$ cat src/rtl/alu_seq_if.sv
// alu_seq_if: request/response handshake bundle between the pipeline and alu_seq
interface alu_seq_if #(parameter int WIDTH = 32);
  logic in_valid;
  logic in_ready;
  logic [4:0] opcode;
  logic [WIDTH-1:0] a;
  logic [WIDTH-1:0] b;
  logic out_valid;
  logic out_ready;
  logic [WIDTH-1:0] result;
  logic [1:0] flags;
  logic div_by_zero;
  logic op_err;
  modport master (
    output in_valid, opcode, a, b, out_ready,
    input in_ready, out_valid, result, flags, div_by_zero, op_err
  );
  modport slave (
    input in_valid, opcode, a, b, out_ready,
    output in_ready, out_valid, result, flags, div_by_zero, op_err
  );
endinterface

$ cat src/rtl/alu_seq.sv
// alu_seq: handshaked ALU with single-cycle ops and iterative shift-add MUL / restoring DIV
module alu_seq #(
  parameter int WIDTH = 32,
  parameter bit MULDIV_EN = 1'b1
) (
  input logic clk,
  input logic rst,
  alu_seq_if.slave io
);
  localparam int CW = $clog2(WIDTH + 1);
  typedef enum logic [1:0] {IDLE, MUL, DIV, DONE} state_t;
  typedef enum logic [3:0] {OP_ADD, OP_SUB, OP_AND, OP_OR, OP_XOR, OP_NOT, OP_MUL, OP_DIV, OP_ILL} op_t;
  state_t state_q, state_d;
  op_t alu_op;
  logic [CW-1:0] cnt_q, cnt_d;
  logic [WIDTH-1:0] opa_q, opa_d, opb_q, opb_d, acc_q, acc_d, result_q, result_d;
  logic [1:0] flags_q, flags_d;
  logic dbz_q, dbz_d, err_q, err_d;
  logic [WIDTH-1:0] quick, mul_acc, div_acc, div_opa, fin;
  logic [WIDTH:0] rem_sh;
  logic ge, done_now, b_zero;
  always_comb begin
    alu_op = OP_ILL;
    case (io.opcode)
      5'b00010, 5'b00011, 5'b11101, 5'b11100: alu_op = OP_ADD;
      5'b00100, 5'b00101, 5'b10010: alu_op = OP_SUB;
      5'b01010, 5'b01011, 5'b00111, 5'b11110: alu_op = OP_AND;
      5'b01100, 5'b01101: alu_op = OP_OR;
      5'b10000, 5'b10001: alu_op = OP_XOR;
      5'b01110: alu_op = OP_NOT;
      5'b00110: alu_op = MULDIV_EN ? OP_MUL : OP_ILL;
      5'b01000: alu_op = MULDIV_EN ? OP_DIV : OP_ILL;
      default: alu_op = OP_ILL;
    endcase
  end
  always_comb begin
    b_zero = io.b == '0;
    quick = alu_op == OP_ADD ? io.a + io.b :
            alu_op == OP_SUB ? io.a - io.b :
            alu_op == OP_AND ? io.a & io.b :
            alu_op == OP_OR  ? io.a | io.b :
            alu_op == OP_XOR ? io.a ^ io.b :
            alu_op == OP_NOT ? ~io.a :
            alu_op == OP_DIV ? '1 : '0;
    mul_acc = acc_q + (opa_q[0] ? opb_q : '0);
    rem_sh = {acc_q, opa_q[WIDTH-1]};
    ge = rem_sh >= {1'b0, opb_q};
    div_acc = ge ? rem_sh[WIDTH-1:0] - opb_q : rem_sh[WIDTH-1:0];
    div_opa = {opa_q[WIDTH-2:0], ge};
  end
  always_comb begin
    state_d = state_q;
    cnt_d = cnt_q;
    opa_d = opa_q;
    opb_d = opb_q;
    acc_d = acc_q;
    result_d = result_q;
    flags_d = flags_q;
    dbz_d = dbz_q;
    err_d = err_q;
    done_now = 1'b0;
    fin = '0;
    case (state_q)
      IDLE: if (io.in_valid) begin
        opa_d = io.a;
        opb_d = io.b;
        acc_d = '0;
        cnt_d = CW'(WIDTH);
        dbz_d = alu_op == OP_DIV && b_zero;
        err_d = alu_op == OP_ILL;
        if (alu_op == OP_MUL && !b_zero) state_d = MUL;
        else if (alu_op == OP_DIV && !b_zero) state_d = DIV;
        else begin
          state_d = DONE;
          done_now = 1'b1;
          fin = quick;
        end
      end
      MUL: begin
        opa_d = opa_q >> 1;
        opb_d = opb_q << 1;
        acc_d = mul_acc;
        cnt_d = cnt_q - CW'(1);
        done_now = cnt_q == CW'(1);
        fin = mul_acc;
        state_d = done_now ? DONE : MUL;
      end
      DIV: begin
        opa_d = div_opa;
        acc_d = div_acc;
        cnt_d = cnt_q - CW'(1);
        done_now = cnt_q == CW'(1);
        fin = div_opa;
        state_d = done_now ? DONE : DIV;
      end
      default: state_d = io.out_ready ? IDLE : DONE;
    endcase
    if (done_now) begin
      result_d = fin;
      flags_d = {fin[WIDTH-1], fin == '0};
    end
  end
  always_ff @(posedge clk) begin
    if (rst) begin
      state_q <= IDLE;
      cnt_q <= '0;
      opa_q <= '0;
      opb_q <= '0;
      acc_q <= '0;
      result_q <= '0;
      flags_q <= '0;
      dbz_q <= 1'b0;
      err_q <= 1'b0;
    end else begin
      state_q <= state_d;
      cnt_q <= cnt_d;
      opa_q <= opa_d;
      opb_q <= opb_d;
      acc_q <= acc_d;
      result_q <= result_d;
      flags_q <= flags_d;
      dbz_q <= dbz_d;
      err_q <= err_d;
    end
  end
  assign io.in_ready = state_q == IDLE;
  assign io.out_valid = state_q == DONE;
  assign io.result = result_q;
  assign io.flags = flags_q;
  assign io.div_by_zero = dbz_q;
  assign io.op_err = err_q;
endmodule
$ cat src/flat_wrapper.sv
// flat-port wrapper written by rule: the top's interface ports become plain ports
module alu_seq_flat 
#(
  parameter int WIDTH = 32,
  parameter bit MULDIV_EN = 1'b1
)
  (clk, rst, io_in_valid, io_opcode, io_a, io_b, io_out_ready, io_in_ready, io_out_valid, io_result, io_flags, io_div_by_zero, io_op_err);
  alu_seq_if #(.WIDTH(WIDTH)) io_i ();
  input logic clk;
  input logic rst;
  input wire logic [$bits(io_i.in_valid)-1:0] io_in_valid;
  input wire logic [$bits(io_i.opcode)-1:0] io_opcode;
  input wire logic [$bits(io_i.a)-1:0] io_a;
  input wire logic [$bits(io_i.b)-1:0] io_b;
  input wire logic [$bits(io_i.out_ready)-1:0] io_out_ready;
  output wire logic [$bits(io_i.in_ready)-1:0] io_in_ready;
  output wire logic [$bits(io_i.out_valid)-1:0] io_out_valid;
  output wire logic [$bits(io_i.result)-1:0] io_result;
  output wire logic [$bits(io_i.flags)-1:0] io_flags;
  output wire logic [$bits(io_i.div_by_zero)-1:0] io_div_by_zero;
  output wire logic [$bits(io_i.op_err)-1:0] io_op_err;
  assign io_i.in_valid = io_in_valid;
  assign io_i.opcode = io_opcode;
  assign io_i.a = io_a;
  assign io_i.b = io_b;
  assign io_i.out_ready = io_out_ready;
  assign io_in_ready = io_i.in_ready;
  assign io_out_valid = io_i.out_valid;
  assign io_result = io_i.result;
  assign io_flags = io_i.flags;
  assign io_div_by_zero = io_i.div_by_zero;
  assign io_op_err = io_i.op_err;
  alu_seq #(.WIDTH(WIDTH), .MULDIV_EN(MULDIV_EN)) u_core (.clk(clk), .rst(rst), .io(io_i));
endmodule
$ cat config.mk
export PLATFORM = asap7
export DESIGN_NAME = alu_seq_flat
export DESIGN_NICKNAME = d
export VERILOG_FILES = /design/src/rtl/alu_seq_if.sv /design/src/rtl/alu_seq.sv /design/src/flat_wrapper.sv
export SDC_FILE = /design/constraint.sdc
export NUM_CORES = 1
export LEC_CHECK = 0
export ABC_AREA = 1
export BUFFER_PORTS_ARGS = -buffer_cell BUFx2_ASAP7_75t_R
export CORE_ASPECT_RATIO = 0.9
export CORE_MARGIN = 0.75
export CORE_UTILIZATION = 45
export CORNER = BC
export CTS_CLUSTER_SIZE = 24
export DETAILED_ROUTE_END_ITERATION = 8
export PLACE_DENSITY = 0.64
export SYNTH_ARGS = -nofsm -noshare
export SYNTH_HDL_FRONTEND = slang
export SYNTH_SLANG_ARGS = --single-unit
$ cat constraint.sdc
# times in ps, capacitances in fF
create_clock -name clk -period 440 [get_ports clk]
set_input_delay 88 -clock clk [delete_from_list [all_inputs] [get_ports clk]]
set_output_delay 88 -clock clk [all_outputs]
set_load 3 [all_outputs]
After elaboration in Yosys (flattened, before gate mapping). Memory sizes are Yosys's and may differ from the RTL's. Cells that the tools add are included.

Bits in registers: 140. Memory bits (read-only): 128. Input port bits: 73. Output and inout bits: 38. Logic and storage cells: 81. Memories kept: 1.

Memories: (name not given) (depth 32, width 4, read ports 1, clocked after Yosys merged registers in 0, wr ports 0, RTL line alu_seq.sv:24) `case (io.opcode)`.

Add/subtract/negate cells: 5. Order comparisons: 1. Equality and inequality tests: 13. Mux-type cells: 32. Bitwise logic cells: 4. Reductions and logical operators: 16.

Operators by type and width (number): 2-to-1 mux 32 bit (15); case mux 32 bit (3 select lines) (3); adder 32 bit (2); zero test 32 bit (2); case mux 32 bit (2 select lines) (1); subtractor 32 bit (2); greater-or-equal comparator 33 x 32 -> 1 bit (1); AND 32 bit (1); NOT 32 bit (1); OR 32 bit (1); bitwise XOR 32 bit (1); equality test 4 x 3 -> 1 bit, second input constant (4); case mux 6 bit (2 select lines) (1); equality test 4 x 2 -> 1 bit, second input constant (2); 2-to-1 mux 2 bit (4); AND reduction 2 bit (4); equality test 6 x 1 -> 1 bit, second input constant (1); 2-to-1 mux 6 bit (1); case mux 2 bit (3 select lines) (1); subtractor 6 x 1 -> 6 bit, second input constant (1); 2-to-1 mux 1 bit (5); equality test 2 bit, second input constant (2); equality test 4 x 1 -> 1 bit, second input constant (1); equality test 4 bit, second input constant (1); other kinds (10) (13).

Logic depth before layout (Yosys ltp). Gate-level depths: netlist of run 1. An unclocked memory read counts as a cell.

Depth after elaboration: 14. Depth in mapped cells: 22. Gate-level depth less buffers: 21.

Worst setup path before layout of run 1. No wires, ideal clock.

Path kind: input -> register. From: input io_a[1]. To: register u_core.flags_q[0], in the netlist u_core.io.flags[0]. Arrival: 345.7 ps. Required time: 428.6 ps. Setup slack: 82.9 ps. Cell stages on the path: 19. Buffers on the path: 1. Cells stage by stage: BUFx2 -> INVx1 -> FAx1 -> INVx1 -> NOR2x1 -> OAI21x1 -> OAI21x1 -> NAND2x1 -> NAND2x1 -> XOR2x2 -> NAND2x1 -> NAND2x1 -> OAI21x1 -> NAND2x1 -> NOR3x1 -> NAND3x1 -> NOR2x1 -> NAND2x1 -> AOI21x1.

Cells in the longest elaborated chain, start to end: 12. Elaborated cells on any way between the ends: 17. Classes of those cells: 2 x add/sub; 10 x mux; 4 x bitwise; 1 x reduce/logical.

RTL lines: start, declared (RTL line flat_wrapper.sv:13) `input wire logic [$bits(io_i.a)-1:0] io_a;`; parallel branches: the longest is 6 deep, another holds subtractor 32 bit; 2-to-1 mux 32 bit * (RTL line alu_seq.sv:38) `quick = alu_op == OP_ADD ? io.a + io.b :`; 2-to-1 mux 32 bit * (RTL line alu_seq.sv:72) `else if (alu_op == OP_DIV && !b_zero) state_d = DIV;`; 2-to-1 mux 32 bit * (RTL line alu_seq.sv:71) `if (alu_op == OP_MUL && !b_zero) state_d = MUL;`; 2-to-1 mux 32 bit * (RTL line alu_seq.sv:64) `IDLE: if (io.in_valid) begin`; case mux 32 bit (3 select lines) * (RTL line alu_seq.sv:63) `case (state_q)`; zero test 32 bit * (RTL line alu_seq.sv:100) `flags_d = {fin[WIDTH-1], fin == '0};`; end signal, assigned (RTL line alu_seq.sv:121) `flags_q <= flags_d;`; end, declared (RTL line alu_seq.sv:17) `logic [1:0] flags_q, flags_d;`.

Mark *: on every way between the ends. A chain may end at the register's enable or synchronous reset.

Worst setup path after layout of run 1.
From: register u_core.opa_q[0]. To: register u_core.flags_q[0], in the netlist u_core.io.flags[0].

Cells in the longest elaborated chain, start to end: 4.

RTL lines: start, declared (RTL line alu_seq.sv:16) `logic [WIDTH-1:0] opa_q, opa_d, opb_q, opb_d, acc_q, acc_d, result_q, result_d;`; start signal, assigned (RTL line alu_seq.sv:117) `opa_q <= opa_d;`; 2-to-1 mux 32 bit (RTL line alu_seq.sv:45) `mul_acc = acc_q + (opa_q[0] ? opb_q : '0);`; adder 32 bit (RTL line alu_seq.sv:45); case mux 32 bit (3 select lines) * (RTL line alu_seq.sv:63); zero test 32 bit * (RTL line alu_seq.sv:100).

Mark *: on every way between the ends. The rest lies on a longest branch, timed or not.

==> results.md, run 1 <==
- Result of the run: finished clean
- Slew of the pin with the lowest slew margin: about 200 ps
- Number of distinct library cell variants in the gate-level netlist after synthesis: 45
- Gate count after technology mapping: around 2900
- Sequential-to-total area share from yosys stat: a little over an eighth
- Detailed Routing Iterations Pass 1: 4
- Leakage power summed over all cells: around 210 nW
- Total number of placement rows: 90
- Clk network pwr share: roughly 16%
- Placed standard-cell area: 310 um^2
- WL M3: about 4100 um
- Mean routed wirelength per cell: ~2.8 um
- Via count of the first global-routing pass: 22718
- Total Routed Length: 8840 um
- Area of the multi-input gates: ~230 um^2
- Count of buffers from port buffering: 110
- Die footprint: 752 um^2
- H-tree depth: 4
- Count of pins over their slew limit: 0
- Number of gates resized after CTS: 0
- Length of routed wiring on M2: roughly 3300 um
- Most Frequent Cell on Critical Path: NAND2x1_ASAP7_75t_R
- Synth Cell Area: about 300 um^2
- Worst slew margin: 39.0%
- Fmax achieved: roughly 2600 MHz
- NumNets Final: a little over 3000
- Overall die width: 28.8 um
- Category of the worst setup path capture point: flop
- I/O Pins: approximately 110
- Setup total negative slack: 0 ps
- Final antenna-violating net count: 0
- Kind of critical path: flop to flop
- Proportion of power drawn by combinational gates: between 60% and 70%
- Design Area, Final: between 300 and 400 um^2
- Vertical die dimension: between 20 and 30 um
- Cts hold-fix bufs: 0
- Total GRT Usage: between 10% and 20%
- Initial Utilization: 45.6%
- Post-synth top area share: a little over an eighth
- Count of placed standard cells including taps: 3152
- Yosys warns: 1
- Data required time of the worst path: roughly 490 ps
- Largest delay contributor family on the critical path: simple AND/OR/NAND/NOR gates
- Arrival time at the worst endpoint: about 440 ps
- Critical Path Start Type: flop
- Library cell with the largest summed area after synthesis: DFFHQNx1_ASAP7_75t_R
- Avg Cell Area, Syn: between 0.1 and 0.15 um^2
- Area Overhead vs Synth: 5.35%
- Area taken by flip-flops and latches: 40.5 um^2
- Highest-count cells in the layout ignoring fill and taps: INVx1_ASAP7_75t_R, NAND2x1_ASAP7_75t_R, NOR2x1_ASAP7_75t_R
- Estimated wirelength of the detail-placed design: 7400 um
- Clock tree from TritonCTS: done
- VDD IR max: 0.00487 V
- Wire length on M4: between 1000 and 1500 um
- MaxCap Viol Count: 0
- Count of final setup violators: 0
- Wire length of the first global-routing pass: 12900 um
- CTS clk-pin slew, worst paths: around 12 ps
- Biggest area contributors in the synthesized netlist: DFFHQNx1_ASAP7_75t_R, AOI21x1_ASAP7_75t_R, OAI21x1_ASAP7_75t_R
- Via density per instance: 8.09
- Hold Path Class: flop to flop
- Via count: between 20000 and 30000
- Number of buffers added for setup after CTS: 0
- Number of design rule violations left after detail routing: 0
- Master cell of the clock root buffer: BUFx8_ASAP7_75t_R
- Unrepaired setup endpoints after global routing: no
- Final hold violations: 0
- Ys async rst share: 0%
- Share of power burned in registers: 18.8%
- Slowest stage cell, crit path: DFFHQNx1_ASAP7_75t_R
- Grt total ovfl: 0
- Post-route fraction of the period consumed by the critical path: between 80% and 90%
- Areal power density over the cells: 13700 nW/um^2
- Cell Count, Final, Fillers Out: ~3200
- Maximum clock insertion buffer count: 2
- Commonest non-fill, non-tap cell in the layout: INVx1_ASAP7_75t_R
- Layout cell share with drive strength beyond 1: between 20% and 30%
- Maximum number of pins on one net before global-route repair: 64
- Post-Route Skew: about 11 ps
- Clock net sink count: roughly 140
- Insertion delay to the later sink of the worst-skew pair: 66 ps
- Final min period: between 300 and 400 ps
- Largest driver fanout on the critical path: 36
- Core region area: between 600 and 700 um^2
- Number of antenna cells inserted: 0
- Clock buffer count from CTS: 17
- Internal Dissipation: around 2.3 mW
- Crit-path max cell delay: about 57 ps
- Detailed router's first-iteration violation count: 356
- Global placement routability congestion: between 0.6 and 0.7
- Buf/Inv on CP: 4
- Number of fillers in the final layout: 3519
- Switching portion of total power: 46.2%
- Post-synthesis register bit count: 139
- Net count after synthesis: around 3000
- Cell Chain, Critical Path: BUFx6f > OR3x1 > NAND2x2 > INVx2 > NAND2x1 > INVx1 > NAND2x1 > INVx2 > AND2x2 > NAND2x1 > AOI21x1 > NOR2x1 > AOI21x1 > AOI21x1 > NAND2x1 > NOR2x1 > NAND3x1 > NOR2x1 > NAND2x1 > AOI21x1
- Top flip-flop cell by instance count after synthesis: DFFHQNx1_ASAP7_75t_R
- Net switching power figure: slightly above 2 mW
[worst reg2reg max path, stage by stage (launching register included)]
cell and delay (ps):
DFFHQNx1_ASAP7_75t_R 57, BUFx6f_ASAP7_75t_R 30, OR3x1_ASAP7_75t_R 70, NAND2x2_ASAP7_75t_R 19, INVx2_ASAP7_75t_R 11, NAND2x1_ASAP7_75t_R 15, INVx1_ASAP7_75t_R 10, NAND2x1_ASAP7_75t_R 11
INVx2_ASAP7_75t_R 10, AND2x2_ASAP7_75t_R 19, NAND2x1_ASAP7_75t_R 12, AOI21x1_ASAP7_75t_R 15, NOR2x1_ASAP7_75t_R 13, AOI21x1_ASAP7_75t_R 11, AOI21x1_ASAP7_75t_R 14, NAND2x1_ASAP7_75t_R 11
NOR2x1_ASAP7_75t_R 11, NAND3x1_ASAP7_75t_R 10, NOR2x1_ASAP7_75t_R 11, NAND2x1_ASAP7_75t_R 8, AOI21x1_ASAP7_75t_R 9
[sequential cells by signal (all words and copies together) (netlist names)]
register / count
u_core.acc_q: 32
u_core.cnt_q: 6
u_core.io.div_by_zero: 1
u_core.io.flags: 2
u_core.io.op_err: 1
u_core.io.result: 31
u_core.opa_q: 32
u_core.opb_q: 32
u_core.state_q: 2
[cell families (layout without fill, tap and decap cells)]
logic type | after synthesis | in the layout | share of synthesized area (%)
compound gates | 1101 | 1101 | 39.8
xor+xnor | 127 | 127 | 6.73
fa+ha+maj | 17 | 17 | 0.834
buf+inv | 588 | 638 | 10.3
flops | 139 | 139 | 13.4
simple gates | 936 | 936 | 29.0
[final timing paths]
kind                                 from                              end  slack (ps)  cells after the start
max reg2reg  u_core.opa_q[0]$_SDFFE_PP0P_  u_core.io.flags[0]$_SDFFE_PP0P_          50                     20
min reg2reg  u_core.opa_q[3]$_SDFFE_PP0P_     u_core.opa_q[3]$_SDFFE_PP0P_          41                      1
min          u_core.opa_q[3]$_SDFFE_PP0P_     u_core.opa_q[3]$_SDFFE_PP0P_          41                      1
max          u_core.opa_q[0]$_SDFFE_PP0P_  u_core.io.flags[0]$_SDFFE_PP0P_          50                     20
[cells in the mapped netlist (14+ instances only)]
cell type and number:
AO21x1_ASAP7_75t_R 225, AND2x2_ASAP7_75t_R 152, AO221x1_ASAP7_75t_R 14, DFFHQNx1_ASAP7_75t_R 139, NAND2x1_ASAP7_75t_R 303, XOR2x2_ASAP7_75t_R 68, OAI21x1_ASAP7_75t_R 251, OR2x2_ASAP7_75t_R 18
NOR2x2_ASAP7_75t_R 16, NAND2x2_ASAP7_75t_R 15, INVx2_ASAP7_75t_R 19, NOR2x1_ASAP7_75t_R 295, OR3x1_ASAP7_75t_R 15, BUFx2_ASAP7_75t_R 102, INVx1_ASAP7_75t_R 438, AND3x1_ASAP7_75t_R 56
AOI21x1_ASAP7_75t_R 268, XNOR2x2_ASAP7_75t_R 59, OA21x2_ASAP7_75t_R 286, NAND3x1_ASAP7_75t_R 30
[routing by layer]
layer / global-route usage (%) / vias up
M6: 0 / 0
M1: - / 9584
M4: 2.98 / 191
M2: 33.5 / 14170
M3: 27.7 / 1796
M5: 3.46 / 2
M7: 0 / -
[power by group through the flow]
stage               registers (mW)  logic [mW]  clock network, mW
floorplan                    0.809        2.47                  0
global placement             0.831        2.77                  0
detailed placement           0.833        2.79                  0
CTS                          0.819        2.80              0.707
global route                 0.827        2.92              0.728
finish                       0.820        2.82              0.713
[final cells by class]
class                      instances  share of cell area, %
multi-input combinational       2181                   72.5
sequential                       139                   12.7
inverter                         462                   6.50
timing repair buffer             144                   3.56
tap                              226                   2.07
clock buffer                      21                   2.04
clock inverter                    11                  0.618
[metrics by stage]
step | total power, mW | hold WS [ps] | setup WS (ps) | utilization (%)
floorplan | 3.28 | 39.0 | 82.9 | -
global placement | 3.61 | 40.1 | 32.3 | 46.7
detailed placement | 3.62 | 40.1 | 27.0 | 46.7
CTS | 4.32 | 41.0 | 63.5 | 48.0
global route | 4.48 | 42.7 | 44.1 | 48.0
finish | 4.35 | 40.9 | 49.6 | 48.0
No activity file was read; power rests on OpenSTA's default activity.
==> run 2, diff against run 1 <==
- CORE_UTILIZATION: 45 -> 64
- PLACE_DENSITY: 0.64 -> 0.85
==> run 2 against run 1 <==
- first-iteration DRC count increased by 60%
- global-route usage increased by 4.3 points
- flip-flop and latch count unchanged
- hold slack improved by 1.4 ps
- via count increased by 1.2%
- total power increased by 1.0%
- critical path depth unchanged
- register-to-register slack improved by 3 ps
- cell area decreased by 0.62%
- sequential share of layout area increased by 0.079 points
- non-clock buffer count decreased by 3
- clock skew decreased by 5.4 ps
- critical path type unchanged
- critical endpoint unchanged
==> results.md, run 2 (synthesis results as in run 1) <==
- Detailed Routing Iterations Pass 1: 5
- Most Frequent Cell on Critical Path: NAND2x1_ASAP7_75t_R
- Length of routed wiring on M2: between 2000 and 3000 um
- H-tree depth: 4
- Clock tree from TritonCTS: done
- Terminus of the critical flop-to-flop path: u_core.io.flags[0]$_SDFFE_PP0P_
- Post-route fraction of the period consumed by the critical path: between 80% and 90%
- Result of the run: finished clean
- Start point of the worst min-delay path: u_core.opa_q[3]$_SDFFE_PP0P_
- Number of buffers added for setup after CTS: 0
- Mean routed wirelength per cell: 2.64 um
- Areal power density over the cells: about 14000 nW/um^2
- Post-Route Skew: 5.37 ps
- WL M3: approximately 4000 um
- Count of buffers from port buffering: 110
- Layout cell share with drive strength beyond 1: between 20% and 30%
- Global placement routability congestion: about 0.67
- Unrepaired setup endpoints after global routing: no
- Wire length on M4: 1340 um
- I/O Pins: around 110
- Fmax achieved: 2580 MHz
- Cell Count, Final, Fillers Out: roughly 3100
- NumNets Final: 3019
- Via count: ~26000
- Initial Utilization: between 60% and 70%
- Reg-to-reg startpoint: u_core.opa_q[0]$_SDFFE_PP0P_
- Kind of critical path: flop to flop
- Count of final setup violators: 0
- Count of pins over their slew limit: 0
- Estimated wirelength of the detail-placed design: 6730 um
- Grt total ovfl: 0
- Data required time of the worst path: around 490 ps
- Logic depth of the worst register-to-register path: 20
- Utilization of the core after routing: between 60% and 70%
- Final min period: 387 ps
- Via count of the first global-routing pass: 22928
- End point of the most critical hold path: u_core.opa_q[3]$_SDFFE_PP0P_
- Count of placed standard cells including taps: a little over 3000
- Total number of placement rows: 76
- Hold Path Class: flop to flop
- Die footprint: 540 um^2
- Clock net sink count: roughly 140
- Master cell of the clock root buffer: BUFx8_ASAP7_75t_R
- Crit-path max cell delay: ~59 ps
- Overall die width: roughly 24 um
- Category of the worst setup path capture point: flop
- Vertical die dimension: 22.1 um
- Cts hold-fix bufs: 0
- Buf/Inv on CP: 4
- Commonest non-fill, non-tap cell in the layout: INVx1_ASAP7_75t_R
- Number of design rule violations left after detail routing: 0
- Uppermost signal routing layer after detailed routing: M6
- Setup total negative slack: 0 ps
- Detailed router's first-iteration violation count: about 570
- Area Overhead vs Synth: 4.70%
- Critical Path Start Type: flop
- Core region area: ~470 um^2
- Maximum clock insertion buffer count: 2
- Largest registers ranked by flip-flop count: u_core.acc_q: 32 flops, u_core.opa_q: 32 flops, u_core.opb_q: 32 flops
- VDD IR max: 0.00480 V
- Largest driver fanout on the critical path: 35
- Slowest stage cell, crit path: DFFHQNx1_ASAP7_75t_R
- Leakage power summed over all cells: 208 nW
- Hold depth: 1
- Highest-count cells in the layout ignoring fill and taps: INVx1_ASAP7_75t_R, NAND2x1_ASAP7_75t_R, NOR2x1_ASAP7_75t_R
- Number of gates resized after CTS: 0
- Cell Chain, Critical Path: BUFx6f > OR3x1 > NAND2x2 > INVx2 > NAND2x1 > INVx1 > NAND2x1 > INVx2 > AND2x2 > NAND2x1 > AOI21x1 > NOR2x1 > AOI21x1 > AOI21x1 > NAND2x1 > NOR2x1 > NAND3x1 > NOR2x1 > NAND2x1 > AOI21x1
- Total GRT Usage: a little under a fifth
- Clock buffer count from CTS: 17
- MaxCap Viol Count: 0
- CTS clk-pin slew, worst paths: ~10 ps
- Wire length of the first global-routing pass: 12300 um
- Final antenna-violating net count: 0
- Pre-CTS setup slack: roughly 38 ps
- Largest delay contributor family on the critical path: simple AND/OR/NAND/NOR gates
- Total Routed Length: about 8000 um
- Number of antenna cells inserted: 0
- Slew of the pin with the lowest slew margin: 176 ps
- Via density per instance: around 8.4
- Maximum number of pins on one net before global-route repair: 90
- Arrival time at the worst endpoint: between 400 and 500 ps
- Final hold violations: 0
- Internal reg-to-reg setup slack: between 50 and 60 ps
- Final WS setup: ~53 ps
- Insertion delay to the later sink of the worst-skew pair: approximately 60 ps
- Worst slew margin: between 40% and 50%
[run 2: how the worst max path moves through the flow]
stage	startpoint	to	slack, ps	cells after the start
final	u_core.opa_q[0]$_SDFFE_PP0P_	u_core.io.flags[0]$_SDFFE_PP0P_	53	20
after global placement	io_a[0]	u_core.io.flags[0]$_SDFFE_PP0P_	40	21
after CTS	u_core.opa_q[0]$_SDFFE_PP0P_	u_core.io.flags[0]$_SDFFE_PP0P_	55	18
after global routing	u_core.opa_q[0]$_SDFFE_PP0P_	u_core.io.flags[0]$_SDFFE_PP0P_	45	20
after detailed placement	io_opcode[1]	u_core.io.flags[0]$_SDFFE_PP0P_	38	19
after floorplan	io_a[1]	u_core.io.flags[0]$_SDFFE_PP0P_	83	19
[run 2: metal layers]
metal / track usage [%] / up-vias
M7: 0 / -
M2: 40.9 / 13777
M6: 0 / 0
M4: 4.94 / 280
M1: - / 9578
M5: 4.71 / 4
M3: 37.8 / 2409
[run 2: cell type report]
cell class                 count  area, um^2
multi-input combinational   2181         231
timing repair buffer         141        11.1
tap                          152        4.43
sequential                   139        40.5
inverter                     462        20.7
clock inverter                 9        1.59
fill                        2374         153
clock buffer                  23        7.32
[run 2: power breakdown]
part	switching, mW	internal, mW	total [mW]
Clock	0.259	0.500	0.759
Sequential	0.131	0.692	0.823
Combinational	1.61	1.20	2.82
[run 2: worst register-to-register path: stages, from the launching register on]
cell and delay, ps:
DFFHQNx1_ASAP7_75t_R 59, BUFx6f_ASAP7_75t_R 32, OR3x1_ASAP7_75t_R 60, NAND2x2_ASAP7_75t_R 19
INVx2_ASAP7_75t_R 10, NAND2x1_ASAP7_75t_R 15, INVx1_ASAP7_75t_R 10, NAND2x1_ASAP7_75t_R 11
INVx2_ASAP7_75t_R 10, AND2x2_ASAP7_75t_R 19, NAND2x1_ASAP7_75t_R 12, AOI21x1_ASAP7_75t_R 16
NOR2x1_ASAP7_75t_R 13, AOI21x1_ASAP7_75t_R 11, AOI21x1_ASAP7_75t_R 16, NAND2x1_ASAP7_75t_R 11
NOR2x1_ASAP7_75t_R 12, NAND3x1_ASAP7_75t_R 9, NOR2x1_ASAP7_75t_R 10, NAND2x1_ASAP7_75t_R 8
AOI21x1_ASAP7_75t_R 9
[run 2: per-stage QoR]
| stage | cell area, um^2 | hold WS [ps] | power, mW |
|---|---|---|---|
| floorplan | 303 | 39.0 | 3.28 |
| global placement | 308 | 40.2 | 3.57 |
| detailed placement | 308 | 40.9 | 3.60 |
| CTS | 317 | 41.7 | 4.36 |
| global route | 317 | 43.5 | 4.50 |
| finish | 317 | 42.3 | 4.40 |
==> run 3, diff against run 2 <==
- CORE_UTILIZATION: 64 -> 61
- CTS_BUF_LIST: unset -> BUFx2_ASAP7_75t_R
- PLACE_DENSITY: 0.85 -> 0.81
==> run 3 against run 2 <==
- critical path type unchanged
- clock skew is 0.094 ps higher
- critical endpoint unchanged
- core utilization is 4.5 points lower
- final cell count is 0.23% higher
- largest cell class unchanged
- hold slack got worse by 0.52 ps
==> results.md, run 3 (synthesis results as in run 1) <==
- Master cell of the clock root buffer: BUFx2_ASAP7_75t_R
- Fmax achieved: between 2000 and 3000 MHz
- Total Routed Length: just over 8000 um
- Estimated wirelength of the detail-placed design: between 6000 and 7000 um
- Internal reg-to-reg setup slack: roughly 50 ps
- Sum of internal, switching and leakage power: about 3.9 mW
- Commonest non-fill, non-tap cell in the layout: INVx1_ASAP7_75t_R
- Most Frequent Cell on Critical Path: NAND2x1_ASAP7_75t_R
- WL M3: approximately 4000 um
- Count of pins over their slew limit: 0
- Final min period: between 300 and 400 ps
- Insertion delay to the later sink of the worst-skew pair: approximately 65 ps
- Placed standard-cell area: 308 um^2
- Via count of the first global-routing pass: 22865
- Unrepaired setup endpoints after global routing: no
- CTS clk-pin slew, worst paths: 30 ps
- Worst slew margin: a little under a third
- Data required time of the worst path: between 400 and 500 ps
- Largest delay contributor family on the critical path: simple AND/OR/NAND/NOR gates
- Number of fillers in the final layout: around 2700
- Reg-to-reg startpoint: u_core.opa_q[0]$_SDFFE_PP0P_
- Detailed Routing Iterations Pass 1: 4
- Setup total negative slack: 0 ps
- Clock buffer count from CTS: 17
- Hold depth: 1
- Largest driver fanout on the critical path: 38
- Start point of the worst min-delay path: u_core.opa_q[3]$_SDFFE_PP0P_
- Vertical die dimension: roughly 23 um
- Final hold violations: 0
- Uppermost signal routing layer after detailed routing: M6
- Length of routed wiring on M2: between 2000 and 3000 um
- Pre-CTS setup slack: about 39 ps
- Slowest stage cell, crit path: DFFHQNx1_ASAP7_75t_R
- Mean routed wirelength per cell: 2.64 um
- Core region area: roughly 490 um^2
- Die footprint: about 570 um^2
- Overall die width: around 25 um
- Post-Route Skew: between 5 and 6 ps
- Result of the run: finished clean
- Cell Chain, Critical Path: BUFx6f > OR3x1 > NAND2x2 > INVx2 > NAND2x1 > INVx1 > NAND2x1 > INVx2 > AND2x2 > NAND2x1 > AOI21x1 > NOR2x1 > AOI21x1 > AOI21x1 > NAND2x1 > NOR2x1 > NAND3x1 > NOR2x1 > NAND2x1 > AOI21x1
- Layout cell share with drive strength beyond 1: between 20% and 30%
- Buf/Inv on CP: 4
- End point of the most critical hold path: u_core.opa_q[3]$_SDFFE_PP0P_
- Number of buffers added for setup after CTS: 0
- Number of antenna cells inserted: 0
- Slew of the pin with the lowest slew margin: around 220 ps
- Total number of placement rows: 78
- Number of design rule violations left after detail routing: 0
- Wire length on M4: 1230 um
- VDD IR max: slightly below 0.005 V
- Via density per instance: just over 8
- Largest registers ranked by flip-flop count: u_core.acc_q: 32 flops, u_core.opa_q: 32 flops, u_core.opb_q: 32 flops
- Count of buffers from port buffering: 110
- Highest-count cells in the layout ignoring fill and taps: INVx1_ASAP7_75t_R, NAND2x1_ASAP7_75t_R, NOR2x1_ASAP7_75t_R
- Areal power density over the cells: between 10000 and 15000 nW/um^2
- Leakage power summed over all cells: approximately 200 nW
- Design Area, Final: around 310 um^2
- Area Overhead vs Synth: 2.66%
- Count of final setup violators: 0
- Logic depth of the worst register-to-register path: 20
- Global placement routability congestion: roughly 0.66
- Initial Utilization: roughly three fifths
- Category of the worst setup path capture point: flop
- Terminus of the critical flop-to-flop path: u_core.io.flags[0]$_SDFFE_PP0P_
- NumNets Final: about 3000
- Maximum number of pins on one net before global-route repair: 90
- Maximum clock insertion buffer count: 2
- Post-route fraction of the period consumed by the critical path: between 80% and 90%
- Clock tree from TritonCTS: done
- Grt total ovfl: 0
- Detailed router's first-iteration violation count: ~360
- Via count: 25870
- Kind of critical path: flop to flop
- Arrival time at the worst endpoint: about 440 ps
- H-tree depth: 4
- Crit-path max cell delay: about 50 ps
- Final antenna-violating net count: 0
- Critical Path Start Type: flop
- I/O Pins: roughly 110
- Clock net sink count: roughly 140
- Hold Path Class: flop to flop
- Total GRT Usage: 17.4%
- Cts hold-fix bufs: 0
- Wire length of the first global-routing pass: between 10000 and 15000 um
- Number of gates resized after CTS: 0
- Final WS setup: approximately 50 ps
- MaxCap Viol Count: 0
run 3: cell count changes in the layout (fill, tap and decap cells not counted), sizes merged:
cell	change
CKINVDC	-3
INV	+8
BUF	-2
run 3: metal layers:
metal | up-vias | track usage, %
M7 | - | 0
M6 | 0 | 0
M5 | 7 | 3.81
M4 | 233 | 4.21
M3 | 2239 | 36.1
M2 | 13806 | 39.9
M1 | 9585 | -
run 3: how the worst max path moves through the flow:
stage / start / end / cells past startpoint
after detailed placement: io_opcode[2] / u_core.io.flags[0]$_SDFFE_PP0P_ / 16
after CTS: u_core.opa_q[0]$_SDFFE_PP0P_ / u_core.io.flags[0]$_SDFFE_PP0P_ / 18
after global routing: u_core.opa_q[0]$_SDFFE_PP0P_ / u_core.io.flags[0]$_SDFFE_PP0P_ / 20
after global placement: io_opcode[2] / u_core.io.flags[0]$_SDFFE_PP0P_ / 16
final: u_core.opa_q[0]$_SDFFE_PP0P_ / u_core.io.flags[0]$_SDFFE_PP0P_ / 20
after floorplan: io_a[1] / u_core.io.flags[0]$_SDFFE_PP0P_ / 19
run 3: per-stage QoR:
step           util (%)  cells  hold WS [ps]
3_3_place_gp       62.5   3082          40.1
6_report           62.9   3114          41.8
5_1_grt            62.9   3114          41.4
4_1_cts            62.9   3114          41.4
3_5_place_dp       62.5   3082          40.0
2_1_floorplan         -   2908          39.0
run 3: cell type report:
cell class	instances	area (um^2)	area share (%)
clock buffer	18	1.31	0.422
inverter	462	20.7	6.67
timing repair buffer	144	11.3	3.65
multi-input combinational	2181	231	74.4
clock inverter	14	1.04	0.333
sequential	139	40.5	13.0
tap	156	4.55	1.46
run 3: power breakdown:
group | switching, mW | internal (mW) | total (mW) | leakage (nW)
clock | 0.194 | 0.0716 | 0.266 | 1.48
combinational | 1.62 | 1.19 | 2.81 | 178
sequential | 0.126 | 0.686 | 0.812 | 22.4
total | 1.94 | 1.95 | 3.89 | 202
